## src/rtl/pcc_rr_connection_arbiter.sv

```systemverilog
// Round-robin circuit-setup arbiter for the 4-port PCC router crossbar.
// It holds the connection matrix and tears connections down on strobe drop, fail/cancel or idle timeout.
module pcc_rr_connection_arbiter #(
    parameter int                  PORTS    = 4,
    parameter int                  DESTW    = 2,
    parameter int                  TIMEOUTW = 8,
    parameter logic [TIMEOUTW-1:0] TIMEOUT  = 8'd255
) (
    input  logic                     clk,
    input  logic                     reset,
    input  logic [PORTS-1:0]         req_i,
    input  logic [PORTS*DESTW-1:0]   req_dest_i,
    input  logic [PORTS-1:0]         stb_i,
    input  logic [PORTS-1:0]         fwd_i,
    input  logic [PORTS-1:0]         out_fail_i,
    input  logic [PORTS-1:0]         out_cancel_i,
    output logic [PORTS-1:0]         grant_o,
    output logic [PORTS-1:0]         deny_o,
    output logic [PORTS-1:0]         timeout_o,
    output logic [PORTS*PORTS-1:0]   connections_o,
    output logic [PORTS-1:0]         occupied_o
);

    typedef enum logic {
        S_IDLE = 1'b0,
        S_CONN = 1'b1
    } conn_state_e;

    localparam logic [TIMEOUTW-1:0] WD_LAST = TIMEOUT - 1'b1;

    conn_state_e          state_q [PORTS];
    conn_state_e          state_d [PORTS];
    logic [DESTW-1:0]     dest_q  [PORTS];
    logic [DESTW-1:0]     dest_d  [PORTS];
    logic [TIMEOUTW-1:0]  wd_q    [PORTS];
    logic [TIMEOUTW-1:0]  wd_d    [PORTS];
    logic [DESTW-1:0]     rr_q    [PORTS];
    logic [DESTW-1:0]     rr_d    [PORTS];
    logic [DESTW-1:0]     req_dest [PORTS];
    logic [PORTS-1:0]     eligible;
    logic [PORTS-1:0]     grant_d, deny_d, timeout_d, occ_d;
    logic [PORTS*PORTS-1:0] conn_d;

    always_comb begin : decode
        for (int n = 0; n < PORTS; n++) begin
            req_dest[n] = req_dest_i[n*DESTW +: DESTW];
            eligible[n] = (state_q[n] == S_IDLE) && req_i[n];
        end
    end

    always_comb begin : next_state
        logic [DESTW-1:0] idx;
        logic             found;
        logic             release_ext;
        grant_d     = '0;
        deny_d      = '0;
        timeout_d   = '0;
        idx         = '0;
        found       = 1'b0;
        release_ext = 1'b0;
        for (int n = 0; n < PORTS; n++) begin
            state_d[n] = state_q[n];
            dest_d[n]  = dest_q[n];
            wd_d[n]    = wd_q[n];
            rr_d[n]    = rr_q[n];
        end
        for (int n = 0; n < PORTS; n++) begin
            if (state_q[n] == S_CONN) begin
                release_ext = !stb_i[n] || out_fail_i[dest_q[n]] || out_cancel_i[dest_q[n]];
                if (release_ext) begin
                    state_d[n] = S_IDLE;
                    wd_d[n]    = '0;
                end else if (fwd_i[n]) begin
                    wd_d[n] = '0;
                end else if (wd_q[n] == WD_LAST) begin
                    state_d[n]   = S_IDLE;
                    wd_d[n]      = '0;
                    timeout_d[n] = 1'b1;
                end else begin
                    wd_d[n] = wd_q[n] + 1'b1;
                end
            end
        end
        // Arbitration uses the registered occupancy, so a same-cycle release still denies.
        for (int o = 0; o < PORTS; o++) begin
            found = 1'b0;
            for (int k = 0; k < PORTS; k++) begin
                idx = rr_q[o] + DESTW'(k);
                if (eligible[idx] && (req_dest[idx] == DESTW'(o))) begin
                    if (occupied_o[o] || found) begin
                        deny_d[idx] = 1'b1;
                    end else begin
                        found          = 1'b1;
                        grant_d[idx]   = 1'b1;
                        state_d[idx]   = S_CONN;
                        dest_d[idx]    = DESTW'(o);
                        wd_d[idx]      = '0;
                        rr_d[o]        = idx + 1'b1;
                    end
                end
            end
        end
    end

    always_comb begin : matrix
        conn_d = '0;
        occ_d  = '0;
        for (int o = 0; o < PORTS; o++) begin
            for (int n = 0; n < PORTS; n++) begin
                if ((state_d[n] == S_CONN) && (dest_d[n] == DESTW'(o))) begin
                    conn_d[o*PORTS+n] = 1'b1;
                    occ_d[o]          = 1'b1;
                end
            end
        end
    end

    always_ff @(posedge clk or posedge reset) begin
        if (reset) begin
            for (int n = 0; n < PORTS; n++) begin
                state_q[n] <= S_IDLE;
                dest_q[n]  <= '0;
                wd_q[n]    <= '0;
                rr_q[n]    <= '0;
            end
            grant_o       <= '0;
            deny_o        <= '0;
            timeout_o     <= '0;
            connections_o <= '0;
            occupied_o    <= '0;
        end else begin
            for (int n = 0; n < PORTS; n++) begin
                state_q[n] <= state_d[n];
                dest_q[n]  <= dest_d[n];
                wd_q[n]    <= wd_d[n];
                rr_q[n]    <= rr_d[n];
            end
            grant_o       <= grant_d;
            deny_o        <= deny_d;
            timeout_o     <= timeout_d;
            connections_o <= conn_d;
            occupied_o    <= occ_d;
        end
    end

endmodule

```

## config.mk

```make
export PLATFORM = asap7
export DESIGN_NAME = pcc_rr_connection_arbiter
export DESIGN_NICKNAME = d
export VERILOG_FILES = /design/src/rtl/pcc_rr_connection_arbiter.sv
export SDC_FILE = /design/constraint.sdc
export NUM_CORES = 1
export LEC_CHECK = 0
export ABC_AREA = 1
export BUFFER_PORTS_ARGS = -buffer_cell BUFx2_ASAP7_75t_R
export CAP_MARGIN = 20
export CORE_AREA = 1.5 1.5 14.8 21.6
export CORNER = WC
export CTS_CLUSTER_SIZE = 28
export DETAILED_ROUTE_END_ITERATION = 7
export DIE_AREA = 0 0 16.3 23.1
export GPL_ROUTABILITY_DRIVEN = 0
export PLACE_DENSITY = 0.69
export SYNTH_ARGS = -nofsm -noshare
export SYNTH_HDL_FRONTEND = slang
export SYNTH_SLANG_ARGS = --single-unit
```

## constraint.sdc

```tcl
# times in ps, capacitances in fF
create_clock -name clk -period 1110 [get_ports clk]
set_clock_uncertainty 5 [all_clocks]
set_input_delay 222 -clock clk [delete_from_list [all_inputs] [get_ports clk]]
set_output_delay 222 -clock clk [all_outputs]
set_load 10 [all_outputs]
```

# After elaboration in Yosys (flattened, before gate mapping)
# Cells that the tools add are included.
dict set report word_totals {
  in_bits 30
  out_inout_bits 32
  reg_bits 84
}
dict set report classes {
  eq_ne 28
  magnitude_cmp 68
  reduce_logical 100
  bitwise_logic 134
  n_mux 516
  add_sub_neg 28
}
# operator n
set ops {}
lappend ops {{$mux 32} 32}
lappend ops {{$and 32x32->32} 16}
lappend ops {{$mux 8} 64}
lappend ops {{$not 32->32} 16}
lappend ops {{$mux 4} 96}
lappend ops {{$demux 8 s2} 16}
lappend ops {{$or 4x4->4} 54}
lappend ops {{$mux 2} 80}
lappend ops {{$mux 1} 140}
lappend ops {{$logic_and 1x1->1} 68}
lappend ops {{$bmux 2 s2} 16}
lappend ops {{$demux 1 s2} 32}
lappend ops {{$demux 2 s2} 16}
lappend ops {{$lt 2x3->1 const B} 20}
lappend ops {{$bmux 1 s2} 24}
lappend ops {{$ge 3x3->1 const B} 16}
lappend ops {{$lt 3x1->1 const B} 16}
lappend ops {{$not 2->3} 16}
lappend ops {{$add 2x1->2 const B} 16}
lappend ops {{$add 8x1->8 const B} 4}
lappend ops {{$and 4x4->4} 8}
lappend ops {{$and 8x8->8} 4}
lappend ops {{$eq 2x2->1 const B} 16}
lappend ops {{$eq 8x8->1 const B} 4}
lappend ops {{other kinds (10)} 84}

# Logic depth before layout (Yosys ltp)
# Gate-level depths: netlist of the first run.
dict set report logic_depth {
  depth_word 60
  mapped_depth 18
  ltp_nobuf 17
}

# Least setup slack after synthesis of the first run
# OpenSTA, ideal clock, no wires.
dict set report synth_path {
  path_kind {in2reg}
  from {in req_dest_i[3]}
  to {reg occupied_o[3]}
  setup_slack_ps 329.1
  t_arrival_ps 740.7
  required_ps 1069.8
  setup_time_ps 35.2
  cell_stages 17
  n_path_buf 1
  path_cell_list {BUFx3 -> INVx1 -> NOR2x1 -> OAI21x1 -> NAND2x1 -> NOR2x1 -> AOI21x1 -> NAND2x1 -> NOR2x1 -> NOR2x1 -> NAND2x1 -> NOR2x1 -> NAND2x2 -> NAND2x2 -> NOR2x2 -> NOR2x1 -> NAND2x2}
}
# element line_no
set synth_lines {}
lappend synth_lines {{start: declaration} 12} ;# input logic [PORTS*DESTW-1:0] req_dest_i,
lappend synth_lines {{end signal: assignment} 130} ;# occupied_o <= '0;
lappend synth_lines {{end signal: assignment} 142} ;# occupied_o <= occ_d;
lappend synth_lines {{end: declaration} 21} ;# output logic [PORTS-1:0] occupied_o

# Final worst setup path of the first run
dict set report layout_path {
  from {reg state_q[0] (netlist name)}
  to {reg occupied_o[2]}
}
dict set report layout_between {
  elab_chain_len 57
  word_cells_on_any_way 197
}
# element line_no
set layout_lines {}
lappend layout_lines {{start: declaration} 31} ;# conn_state_e state_q [PORTS];
lappend layout_lines {{start signal: indexed assignment} 133} ;# state_q[n] <= state_d[n];
lappend layout_lines {{$not 1->1} 47} ;# eligible[n] = (state_q[n] == S_IDLE) && req_i[n];
lappend layout_lines {{$logic_and 1x1->1} 47}
lappend layout_lines {{$bmux 1 s2} 89} ;# if (eligible[idx] && (req_dest[idx] == DESTW'(o))) begin
lappend layout_lines {{$mux 1 (not written as such)} 89}
lappend layout_lines {{$logic_and 1x1->1} 89}
lappend layout_lines {{$mux 8 or $mux 1 (tied branches)} 89}
lappend layout_lines {{$and 8x8->8 (no source line) or $logic_or 1x1->1 (tied branches)} --}
lappend layout_lines {{$mux 8 or $mux 1 (tied branches)} 90} ;# if (occupied_o[o] || found) begin
lappend layout_lines {{(+40 left out)} --}
lappend layout_lines {{$or 8x8->8 (no source line)} --}
lappend layout_lines {{$mux 8} 90}
lappend layout_lines {{$mux 8} 89}
lappend layout_lines {{$eq 2x2->1} 110} ;# if ((state_d[n] == S_CONN) && (dest_d[n] == DESTW'(o))) begin
lappend layout_lines {{$logic_and 1x1->1} 110}
lappend layout_lines {{$mux 1 (3 in a row)} 110}
lappend layout_lines {{$mux 1 (*)} 110}
lappend layout_lines {{net occ_d[2]} 41} ;# logic [PORTS-1:0] grant_d, deny_d, timeout_d, occ_d;
# Mark *: on every way through the listed nets, which the timed path passes. The rest lies on a longest branch. The select of a mux whose other input is x is not followed.

==> results.md, run 1 <==
- Vias in the first global route: 9061
- Synth top area cells: DFFASRHQNx1 (24%), NOR2x1 (11%), NAND2x1 (11%)
- Max_slew headroom: 0.2652
- CTS Buffer Depth: 2
- Final Hold Vio Count: 0
- Core Util, Final: 0.5371
- Asr flop ratio synth: 1.000
- Final setup viols: 0
- Top-Level Pins: 62
- VDD IR max: 1.159 mV
- Total wire length: 3092 um
- Clk pin slew, worst setup/hold paths: 41 ps
- Die Y-Extent: 23.10 um
- Hold EP: wd_q[10]
- Worst Path Required: 1176 ps
- Post-Syn Area per Cell: 0.1145 um2
- Worst setup startpoint: state_q[0]
- Hold-critical path depth: 1
- P&R area growth vs syn: 9.240%
- Crit path buffers/inverters: 0
- Setup TNS: 0 ps
- Post-DRT Antenna Nets: 0
- Mapped cell area: 130.5 um2
- Finished Cell Area: 142.5 um2
- Synthesized instance count: 1140
- Crit path capture type: flip-flop
- Fraction of layout cells with a size suffix above 1: 0.2049
- Sink Count: 84
- # nets final: 1300
- Root buf cell: BUFx4
- Average wire per standard cell: 2.174 um
- Netlist cell types: 37
- Final min period: 833.8 ps
- Synth warnings: 1
- Slowest CP cell: DFFASRHQNx1
- GR Overflow Total: 0
- PortBufs: 61
- Chip width: 16.30 um
- DRT iter0 DRCs: 223
- Worst path most repeated cell: NOR2x1
- Pwr Density: 4155 nW/um2
- Initial core utilization: 0.4917
- Crit-path cells: NAND2x2 > NOR3x1 > OAI21x1 > NAND3x1 > NOR2x1 > NAND2x1 > NOR2x1 > AOI21x1 > NAND2x1 > NOR2x1 > NOR3x1 > NOR2x2 > NAND2x2
- Reg2Reg Depth: 13
- Outcome: finished, final reports clean
- Post-placement cell count: 1407
- Total power draw: 0.0005923 W
- Worst r2r src: state_q[0]
- Remaining DRCs: 0
- Setup bufs post-CTS: 0
- Via density: 6.887
- Worst hold start: wd_q[10]
- CP arrival: 900 ps
- Critical path peak fanout: 11
- Placed inst area: 140.7 um2
- Post-CTS Resized: 0
- Critical R2R Capture: occupied_o[2]
- Worst setup SP type: flip-flop
- #FFs+latches synth: 84
- Gr usage total: 0.09972
- Leak Pwr: 1495 nW
- Cell Rows: 74
- WS Path Type: flip-flop to flip-flop
- Slew @ Worst Pin: 235.2 ps
- FMAX: 1.199 GHz
- Crit path max-delay family: simple AND/OR/NAND/NOR gates
- Synth area leader: DFFASRHQNx1
- Max Cap Violations: 0
- HP Class: flip-flop to flip-flop
- CTS tree: built
- Yosys top cell area share: 0.2440
- CTS hold repair buffers: 0
- # diodes: 0
- RSZ-0062 raised after global routing: no
- Drt first pass iters: 4
- Core Box Area: 265.4 um2
- DP HPWL: 2644 um
- DR vias: 9793
- Clock Latency Late Sink: 99 ps
- Sequential area share after synthesis: 0.2440
- Largest net degree at the start of global routing: 53
- Fin cells: 1422
- Max-slew violation count: 0
- Reg2reg setup slack: 276 ps
- Die ar.: 376.5 um2
- Fin crit share: 0.7512
- H-tree Lvls: 3
- Num CTS Buffers: 9
- Worst path max stage delay: 158 ps
- Global-route wire length before repair: 4745 um
- Ys flop type: DFFASRHQNx1
## stage by stage
stage,hold slack [ps],setup WS (ps)
floorplan,87.71,329.1
global placement,91.56,200.5
detailed placement,93.01,199.4
CTS,92.34,283.1
global route,98.66,249.3
finish,91.61,276.2
## kinds of logic (layout without fill, tap and decap cells)
group | count (synthesis) | count (layout) | synth area share
AOI/OAI and AO/OA | 194 | 194 | 0.1751
DFF | 84 | 84 | 0.2440
xor gates and xnor gates | 19 | 19 | 0.02335
buffers and inverters | 236 | 287 | 0.09073
and+or+nand+nor | 606 | 606 | 0.4665
other | 1 | 84 | 0.0003352
## routing by layer
layer	up-vias	wire length, um	global-route usage
M5	0	72	0.02203
M7	-	0	0
M3	478	1781	0.2404
M6	0	0	0
M1	3829	-	-
M2	5425	1028	0.1971
M4	61	209	0.01600
## cells in the final DEF, fill, tap and decap left out, drive strengths merged, types with 2 or more instances in the layout
master,instances
XNOR2,2
AOI211,5
DFFASRHQN,84
NAND2,184
AO22,4
OAI21,55
NOR3,21
OA21,9
NOR2,190
XOR2,17
AO32,20
TIEHI,84
AND4,17
AO221,2
AND2,77
AOI22,10
OR3,14
BUF,78
AND3,54
INV,208
OA211,9
AND5,8
AO21,28
OAI22,9
OR4,2
AOI21,40
AOI221,2
NAND3,38
## power by group
| part | total, W | internal (W) | switching (W) |
|---|---|---|---|
| clock | 0.0000441 | 0.0000189 | 0.0000251 |
| sequential | 0.000108 | 0.0000825 | 0.0000258 |
| combinational | 0.000440 | 0.000137 | 0.000301 |
## layout make-up
cell class	count	area, um2
multi-input cells	819	86.77
clock inverters	4	0.5686
well taps	148	4.316
tie cells	84	3.674
clock buffers	11	1.327
fillers	1519	122.9
inverters	205	9.171
flip-flops and latches	84	31.84
repair buffers	67	4.884
## cell usage after synthesis (2+ instances only)
master       instances
NAND2x1            157
AO221x1              2
OR3x1               14
AND5x1               8
AO32x1              20
AOI221x1             2
OR4x1                2
OAI22x1              9
NAND2x2             27
NOR3x1              21
XOR2x2              17
AOI211x1             5
BUFx6f               2
OAI21x1             55
XNOR2x2              2
INVx1              194
AOI21x1             40
DFFASRHQNx1         84
NOR2x2              23
NOR2x1             167
BUFx4f               3
AND3x1              54
BUFx3               12
BUFx2               14
OA21x2               9
AO21x1              28
AOI22x1             10
AND4x1              17
NAND3x1             37
OA211x2              9
AND2x2              77
INVx2               11
AO22x1               4
## worst reg2reg max path, delay by kind of cell, from the launching register on
family	cells	stage delay, ps
AOI/OAI and AO/OA	2	80
DFF	1	158
and+or+nand+nor	11	565
## how the worst max path moves through the flow
stage | endpoint | slack, ps | cells past startpoint
3_3_place_gp | occupied_o[0] | 200 | 14
5_1_grt | occupied_o[0] | 249 | 16
3_5_place_dp | occupied_o[0] | 199 | 14
2_1_floorplan | occupied_o[3] | 329 | 17
4_1_cts | occupied_o[2] | 283 | 16
6_report | occupied_o[2] | 276 | 13
## registers in the layout (all words and copies together) (netlist names)
signal	flops
wd_q	32
dest_q	8
timeout_o	4
occupied_o	4
grant_o	4
rr_q	8
state_q	4
connections_o	16
deny_o	4
Note: power is estimated with default switching activity, not from simulation.
==> inputs of run 2 (changes only) <==
==> constraint.sdc (replaced) <==
# times in ps, capacitances in fF
create_clock -name clk -period 818 [get_ports clk]
set_clock_uncertainty 5 [all_clocks]
set_input_delay 163.6 -clock clk [delete_from_list [all_inputs] [get_ports clk]]
set_output_delay 163.6 -clock clk [all_outputs]
set_load 10 [all_outputs]
==> results.md, run 2 (synthesis gave the netlist of run 1 again) <==
- Outcome: finished, final reports clean
- Max reg flops: 32 (unchanged)
- Leak Pwr: 1534 nW (+2.7%)
- Setup TNS: 0 ps (unchanged)
- Average wire per standard cell: 2.171 um (-0.17%)
- DP HPWL: 2700 um (+2.1%)
- Fin cells: 1452 (+2.1%)
- Max_slew headroom: 0.2340 (-0.03113)
- Worst path max stage delay: 162 ps (+4 ps)
- Setup WS pre-CTS: 14.48 ps (-184.9 ps)
- DRT iter0 DRCs: 139 (-38%)
- Routed wl M4: 245 um (+17%)
- Crit path capture type: flip-flop
- Core Box Area: 265.4 um2 (unchanged)
- Setup bufs post-CTS: 0 (unchanged)
- Most frequent cells in the layout: INVx1 (193), NOR2x1 (167), NAND2x1 (157)
- Slew @ Worst Pin: 245.1 ps (+9.962 ps)
- CP arrival: 845 ps (-55 ps)
- HP Class: input pin to flip-flop
- Core Util, Final: 0.5449 (+0.007800)
- Max-slew violation count: 0 (unchanged)
- Most common cell after layout, fill and taps aside: INVx1
- Worst setup SP type: flip-flop
- Slowest CP cell: DFFASRHQNx1
- Largest register by flop count: wd_q
- Reg2Reg Depth: 16 (+3)
- Final setup viols: 0 (unchanged)
- Worst Path Required: 885 ps (-291 ps)
- H-tree Lvls: 3 (unchanged)
- Fraction of layout cells with a size suffix above 1: 0.2232 (+0.01829)
- Cell Rows: 74 (unchanged)
- Global-route wire length before repair: 4807 um (+1.3%)
- CTS Buffer Depth: 2 (unchanged)
- P&R area growth vs syn: 10.83%
- Worst hold start: fwd_i[2]
- Num CTS Buffers: 9 (unchanged)
- Hold-critical path depth: 3 (+2)
- Pwr Density: 5672 nW/um2 (+37%)
- Initial core utilization: 0.4917 (unchanged)
- Worst setup margin: 40.07 ps (-236.1 ps)
- Critical R2R Capture: occupied_o[3]
- RSZ-0062 raised after global routing: no
- Fin crit share: 0.9510 (+0.1998)
- WS Path Type: flip-flop to flip-flop
- Hold EP: timeout_o[2]
- PortBufs: 61 (unchanged)
- DR WL M3: 1789 um (+0.45%)
- Gr usage total: 0.1014 (+0.001716)
- CTS hold repair buffers: 0 (unchanged)
- Clock Latency Late Sink: 100 ps (about the same)
- CTS tree: built
- Remaining DRCs: 0 (unchanged)
- Sink Count: 84 (unchanged)
- Final Hold Vio Count: 0 (unchanged)
- Max Cap Violations: 0 (unchanged)
- Post-placement cell count: 1436 (+2.1%)
- Via density: 6.792 (-1.4%)
- Drt first pass iters: 4 (unchanged)
- VDD IR max: 1.616 mV (+39%)
- Final min period: 777.9 ps (-55.89 ps)
- Largest regs: wd_q (32), connections_o (16)
- Reg2reg setup slack: 40 ps (-236 ps)
- Post-DRT Antenna Nets: 0 (unchanged)
- Total wire length: 3152 um (+1.9%)
- FMAX: 1.285 GHz (+7.2%)
- Die Y-Extent: 23.10 um (unchanged)
- Root buf cell: BUFx4
- Top-Level Pins: 62 (unchanged)
- # diodes: 0 (unchanged)
- Crit-path cells: INVx1 > NOR2x1 > NOR2x1 > INVx2 > OAI21x1 > NAND2x1 > NAND2x2 > NOR2x1 > NOR2x1 > NAND2x1 > NOR2x1 > NAND2x2 > NAND2x2 > NOR2x2 > NOR2x2 > NAND2x2
- Clk pin slew, worst setup/hold paths: 42 ps (about the same)
- Vias in the first global route: 9048 (-0.14%)
- DR vias: 9862 (+0.70%)
- Chip width: 16.30 um (unchanged)
- Largest net degree at the start of global routing: 69 (+30%)
- Die ar.: 376.5 um2 (unchanged)
- Worst path most repeated cell: NOR2x1
- # nets final: 1329 (+2.2%)
- M2 WL: 1032 um (+0.39%)
- Post-CTS Resized: 0 (unchanged)
- Worst r2r src: rr_q[2]
- Critical path peak fanout: 10 (-1)
- GR Overflow Total: 0 (unchanged)
-- run 2: cell count changes in the layout (fill, tap and decap cells not counted) --
cell / before / now
BUFx3: 0 / 2
BUFx10: 2 / 1
BUFx8: 0 / 1
INVx4: 1 / 2
BUFx6f: 0 / 1
INVx6: 0 / 1
BUFx2: 67 / 94
CKINVDCx5p33: 1 / 0
INVx3: 2 / 1
-- run 2: critical path: cells and delay by family (launching register included) --
family | cells | cell delay [ps]
flops | 1 | 162
compound gates | 1 | 27
buf+inv | 2 | 112
simple gates | 13 | 439
-- run 2: how the worst max path moves through the flow --
stage,startpoint,endpoint,slack (ps),depth (start not counted)
floorplan,req_dest_i[3],occupied_o[3],96,17
global placement,req_dest_i[4],occupied_o[2],21,15
detailed placement,req_i[0],occupied_o[3],14,16
CTS,rr_q[2],occupied_o[3],46,16
global route,rr_q[2],occupied_o[3],17,16
finish,rr_q[2],occupied_o[3],40,16
-- run 2: cell type report --
cell class,count,area [um2]
clock buffers,12,1.371
repair buffers,96,7.100
flip-flops and latches,84,31.84
well taps,148,4.316
clock inverters,4,0.3791
inverters,205,9.171
fillers,1544,120.8
tie cells,84,3.674
multi-input cells,819,86.77
-- run 2: report_power, final --
group | switching (W) | leakage, nW | internal [W]
clock | 0.0000348 | 29.7 | 0.0000259
combinational | 0.000421 | 1340 | 0.000198
sequential | 0.0000283 | 169 | 0.000112
total | 0.000484 | 1530 | 0.000335
-- run 2: stage by stage --
stage          instance area (um2)  hold WS (ps)  total power (W)
2_1_floorplan                134.1         87.71        0.0006723
3_3_place_gp                 142.9         91.65        0.0007566
3_5_place_dp                 142.9         93.17        0.0007593
4_1_cts                      144.6         89.12        0.0008191
5_1_grt                      144.6         86.41        0.0008516
6_report                     144.6         91.31        0.0008203
-- run 2: metal layers --
layer,up-vias,part of all wire,GRT usage
M3,495,0.57,0.2395
M7,-,0,0
M4,53,0.078,0.01914
M2,5426,0.33,0.2029
M5,0,0.027,0.02351
M1,3888,-,-
M6,0,0,0
==> inputs of run 3 (changes only) <==
--- a/config.mk
+++ b/config.mk
@@ -8,13 +8,16 @@
 export ABC_AREA = 1
 export BUFFER_PORTS_ARGS = -buffer_cell BUFx2_ASAP7_75t_R
 export CAP_MARGIN = 20
-export CORE_AREA = 1.5 1.5 14.8 21.6
+export CELL_PAD_IN_SITES_DETAIL_PLACEMENT = 1
+export CELL_PAD_IN_SITES_GLOBAL_PLACEMENT = 1
+export CORE_AREA = 1.5 1.5 15 21.8
 export CORNER = WC
 export CTS_CLUSTER_SIZE = 28
 export DETAILED_ROUTE_END_ITERATION = 7
-export DIE_AREA = 0 0 16.3 23.1
+export DIE_AREA = 0 0 16.5 23.3
 export GPL_ROUTABILITY_DRIVEN = 0
-export PLACE_DENSITY = 0.69
+export GPL_TIMING_DRIVEN = 0
+export PLACE_DENSITY_LB_ADDON = 0.1
 export SYNTH_ARGS = -nofsm -noshare
 export SYNTH_HDL_FRONTEND = slang
 export SYNTH_SLANG_ARGS = --single-unit
==> constraint.sdc (replaced) <==
# times in ps, capacitances in fF
create_clock -name clk -period 850 [get_ports clk]
set_clock_uncertainty 5 [all_clocks]
set_input_delay 170 -clock clk [delete_from_list [all_inputs] [get_ports clk]]
set_output_delay 170 -clock clk [all_outputs]
set_load 10 [all_outputs]
==> results.md, run 3 (synthesis gave the netlist of run 1 again) <==
- Outcome: finished, final reports clean
- HP Class: input pin to asynchronous set/reset pin
- Sink Count: 84 (unchanged)
- Reg2reg setup slack: 57 ps (+17 ps)
- Most frequent cells in the layout: INVx1 (193), NOR2x1 (166), NAND2x1 (157)
- Worst Path Required: 915 ps (+30 ps)
- Clock Latency Late Sink: 102 ps (about the same)
- Global-route wire length before repair: 5059 um (+5.2%)
- # diodes: 0 (unchanged)
- Drt first pass iters: 4 (unchanged)
- Max-slew violation count: 0 (unchanged)
- Root buf cell: BUFx4
- WS Path Type: flip-flop to flip-flop
- Worst r2r src: rr_q[2]
- Post-DRT Antenna Nets: 0 (unchanged)
- Total power draw: 0.0007919 W (-3.5%)
- Setup TNS: 0 ps (unchanged)
- Largest register by flop count: wd_q
- Critical path peak fanout: 10 (unchanged)
- Worst setup margin: 56.97 ps (+16.90 ps)
- Average wire per standard cell: 2.302 um (+6.0%)
- Reg2Reg Depth: 15 (-1)
- Max_slew headroom: 0.5670 (+0.3329)
- Clk pin slew, worst setup/hold paths: 44 ps (+2 ps)
- Vias in the first global route: 9522 (+5.2%)
- Final min period: 793.0 ps (+15.10 ps)
- DRT iter0 DRCs: 152 (+9.4%)
- Final hold slack: 77.61 ps (-13.69 ps)
- CP arrival: 858 ps (+13 ps)
- Critical R2R Capture: occupied_o[3]
- Num CTS Buffers: 9 (unchanged)
- Setup bufs post-CTS: 0 (unchanged)
- Fraction of layout cells with a size suffix above 1: 0.2179 (-0.005231)
- Largest regs: wd_q (32), connections_o (16)
- # nets final: 1320 (-0.68%)
- Setup WS pre-CTS: 0.9467 ps (-13.54 ps)
- Slew @ Worst Pin: 138.6 ps (-106.5 ps)
- Worst setup startpoint: rr_q[2]
- Die ar.: 384.5 um2 (+2.1%)
- P&R area growth vs syn: 10.98%
- Largest net degree at the start of global routing: 39 (-43%)
- Die Y-Extent: 23.30 um (+0.87%)
- Total wire length: 3319 um (+5.3%)
- DR vias: 9901 (+0.40%)
- PortBufs: 54 (-11%)
- Max reg flops: 32 (unchanged)
- CTS Buffer Depth: 2 (unchanged)
- Remaining DRCs: 0 (unchanged)
- FMAX: 1.261 GHz (-1.9%)
- Worst setup SP type: flip-flop
- VDD IR max: 1.451 mV (-10%)
- Final Hold Vio Count: 0 (unchanged)
- DP HPWL: 2862 um (+6.0%)
- CTS tree: built
- Chip width: 16.50 um (+1.2%)
- Cell Rows: 74 (unchanged)
- Crit path capture type: flip-flop
- Max Cap Violations: 0 (unchanged)
- Core Box Area: 268.7 um2 (+1.2%)
- Post-placement cell count: 1427 (-0.63%)
- Fin cells: 1442 (-0.69%)
- Top-Level Pins: 62 (unchanged)
- RSZ-0062 raised after global routing: no
- H-tree Lvls: 3 (unchanged)
- CTS hold repair buffers: 0 (unchanged)
- Via density: 6.866 (+1.1%)
- Pwr Density: 5468 nW/um2 (-3.6%)
- Final setup viols: 0 (unchanged)
- Post-CTS Resized: 0 (unchanged)
- Most common cell after layout, fill and taps aside: INVx1
- Fin crit share: 0.9330 (-0.01804)
- Initial core utilization: 0.4857 (-0.005924)
- Leak Pwr: 1544 nW (+0.64%)
- GR Overflow Total: 0 (unchanged)
- Gr usage total: 0.1064 (+0.004950)
## run 3: cell types whose count changed in the layout (fill, tap and decap cells not counted), moves of 2 or more
cell,delta
BUFx2,-26
BUFx3,+10
BUFx4f,+3
BUFx16f,+2
## run 3: stage by stage
stage / utilization / cell area, um2
after floorplan: - / 134.1
after global placement: 0.5300 / 142.4
after detailed placement: 0.5325 / 143.1
after CTS: 0.5389 / 144.8
after global routing: 0.5391 / 144.8
final: 0.5391 / 144.8
## run 3: metal layers
| metal | vias up | GRT usage | wire length (um) |
|---|---|---|---|
| M1 | 3869 | - | - |
| M7 | - | 0 | 0 |
| M4 | 52 | 0.01722 | 178 |
| M5 | 0 | 0.02406 | 76 |
| M2 | 5638 | 0.2092 | 1158 |
| M6 | 0 | 0 | 0 |
| M3 | 342 | 0.2569 | 1906 |
## run 3: worst max-delay path by stage
stage	slack, ps	endpoint	cells past startpoint
4_1_cts	35	occupied_o[3]	16
5_1_grt	31	occupied_o[3]	16
3_5_place_dp	0.9	occupied_o[3]	17
2_1_floorplan	121	occupied_o[3]	17
6_report	57	occupied_o[3]	15
3_3_place_gp	2	occupied_o[3]	17
## run 3: power by group
group          internal [W]  leakage (nW)  switching, W
registers          0.000108           169     0.0000159
clock network     0.0000248          29.7     0.0000341
logic              0.000191          1350      0.000417
total              0.000323          1540      0.000467
## run 3: area by class of cell
cell class | count | area (um2)
clock buffer | 11 | 1.327
multi-input combinational | 819 | 86.82
inverter | 205 | 9.171
buffer | 31 | 2.712
tap | 148 | 4.316
timing repair buffer | 56 | 4.578
clock inverter | 4 | 0.3791
tie | 84 | 3.674
sequential | 84 | 31.84
fill | 2111 | 123.8
## run 3: critical path, cell delays in order, from the launching register on
cell         delay, ps
DFFASRHQNx1        124
BUFx2               79
NOR2x1              45
NAND2x1             47
NAND3x1             27
AOI21x1             71
NAND2x2             52
NOR2x1              42
NOR2x1              49
NAND2x1             39
NOR2x1              33
NAND2x2             35
NAND2x2             27
NOR2x2              31
NOR2x2              23
NAND2x2             21
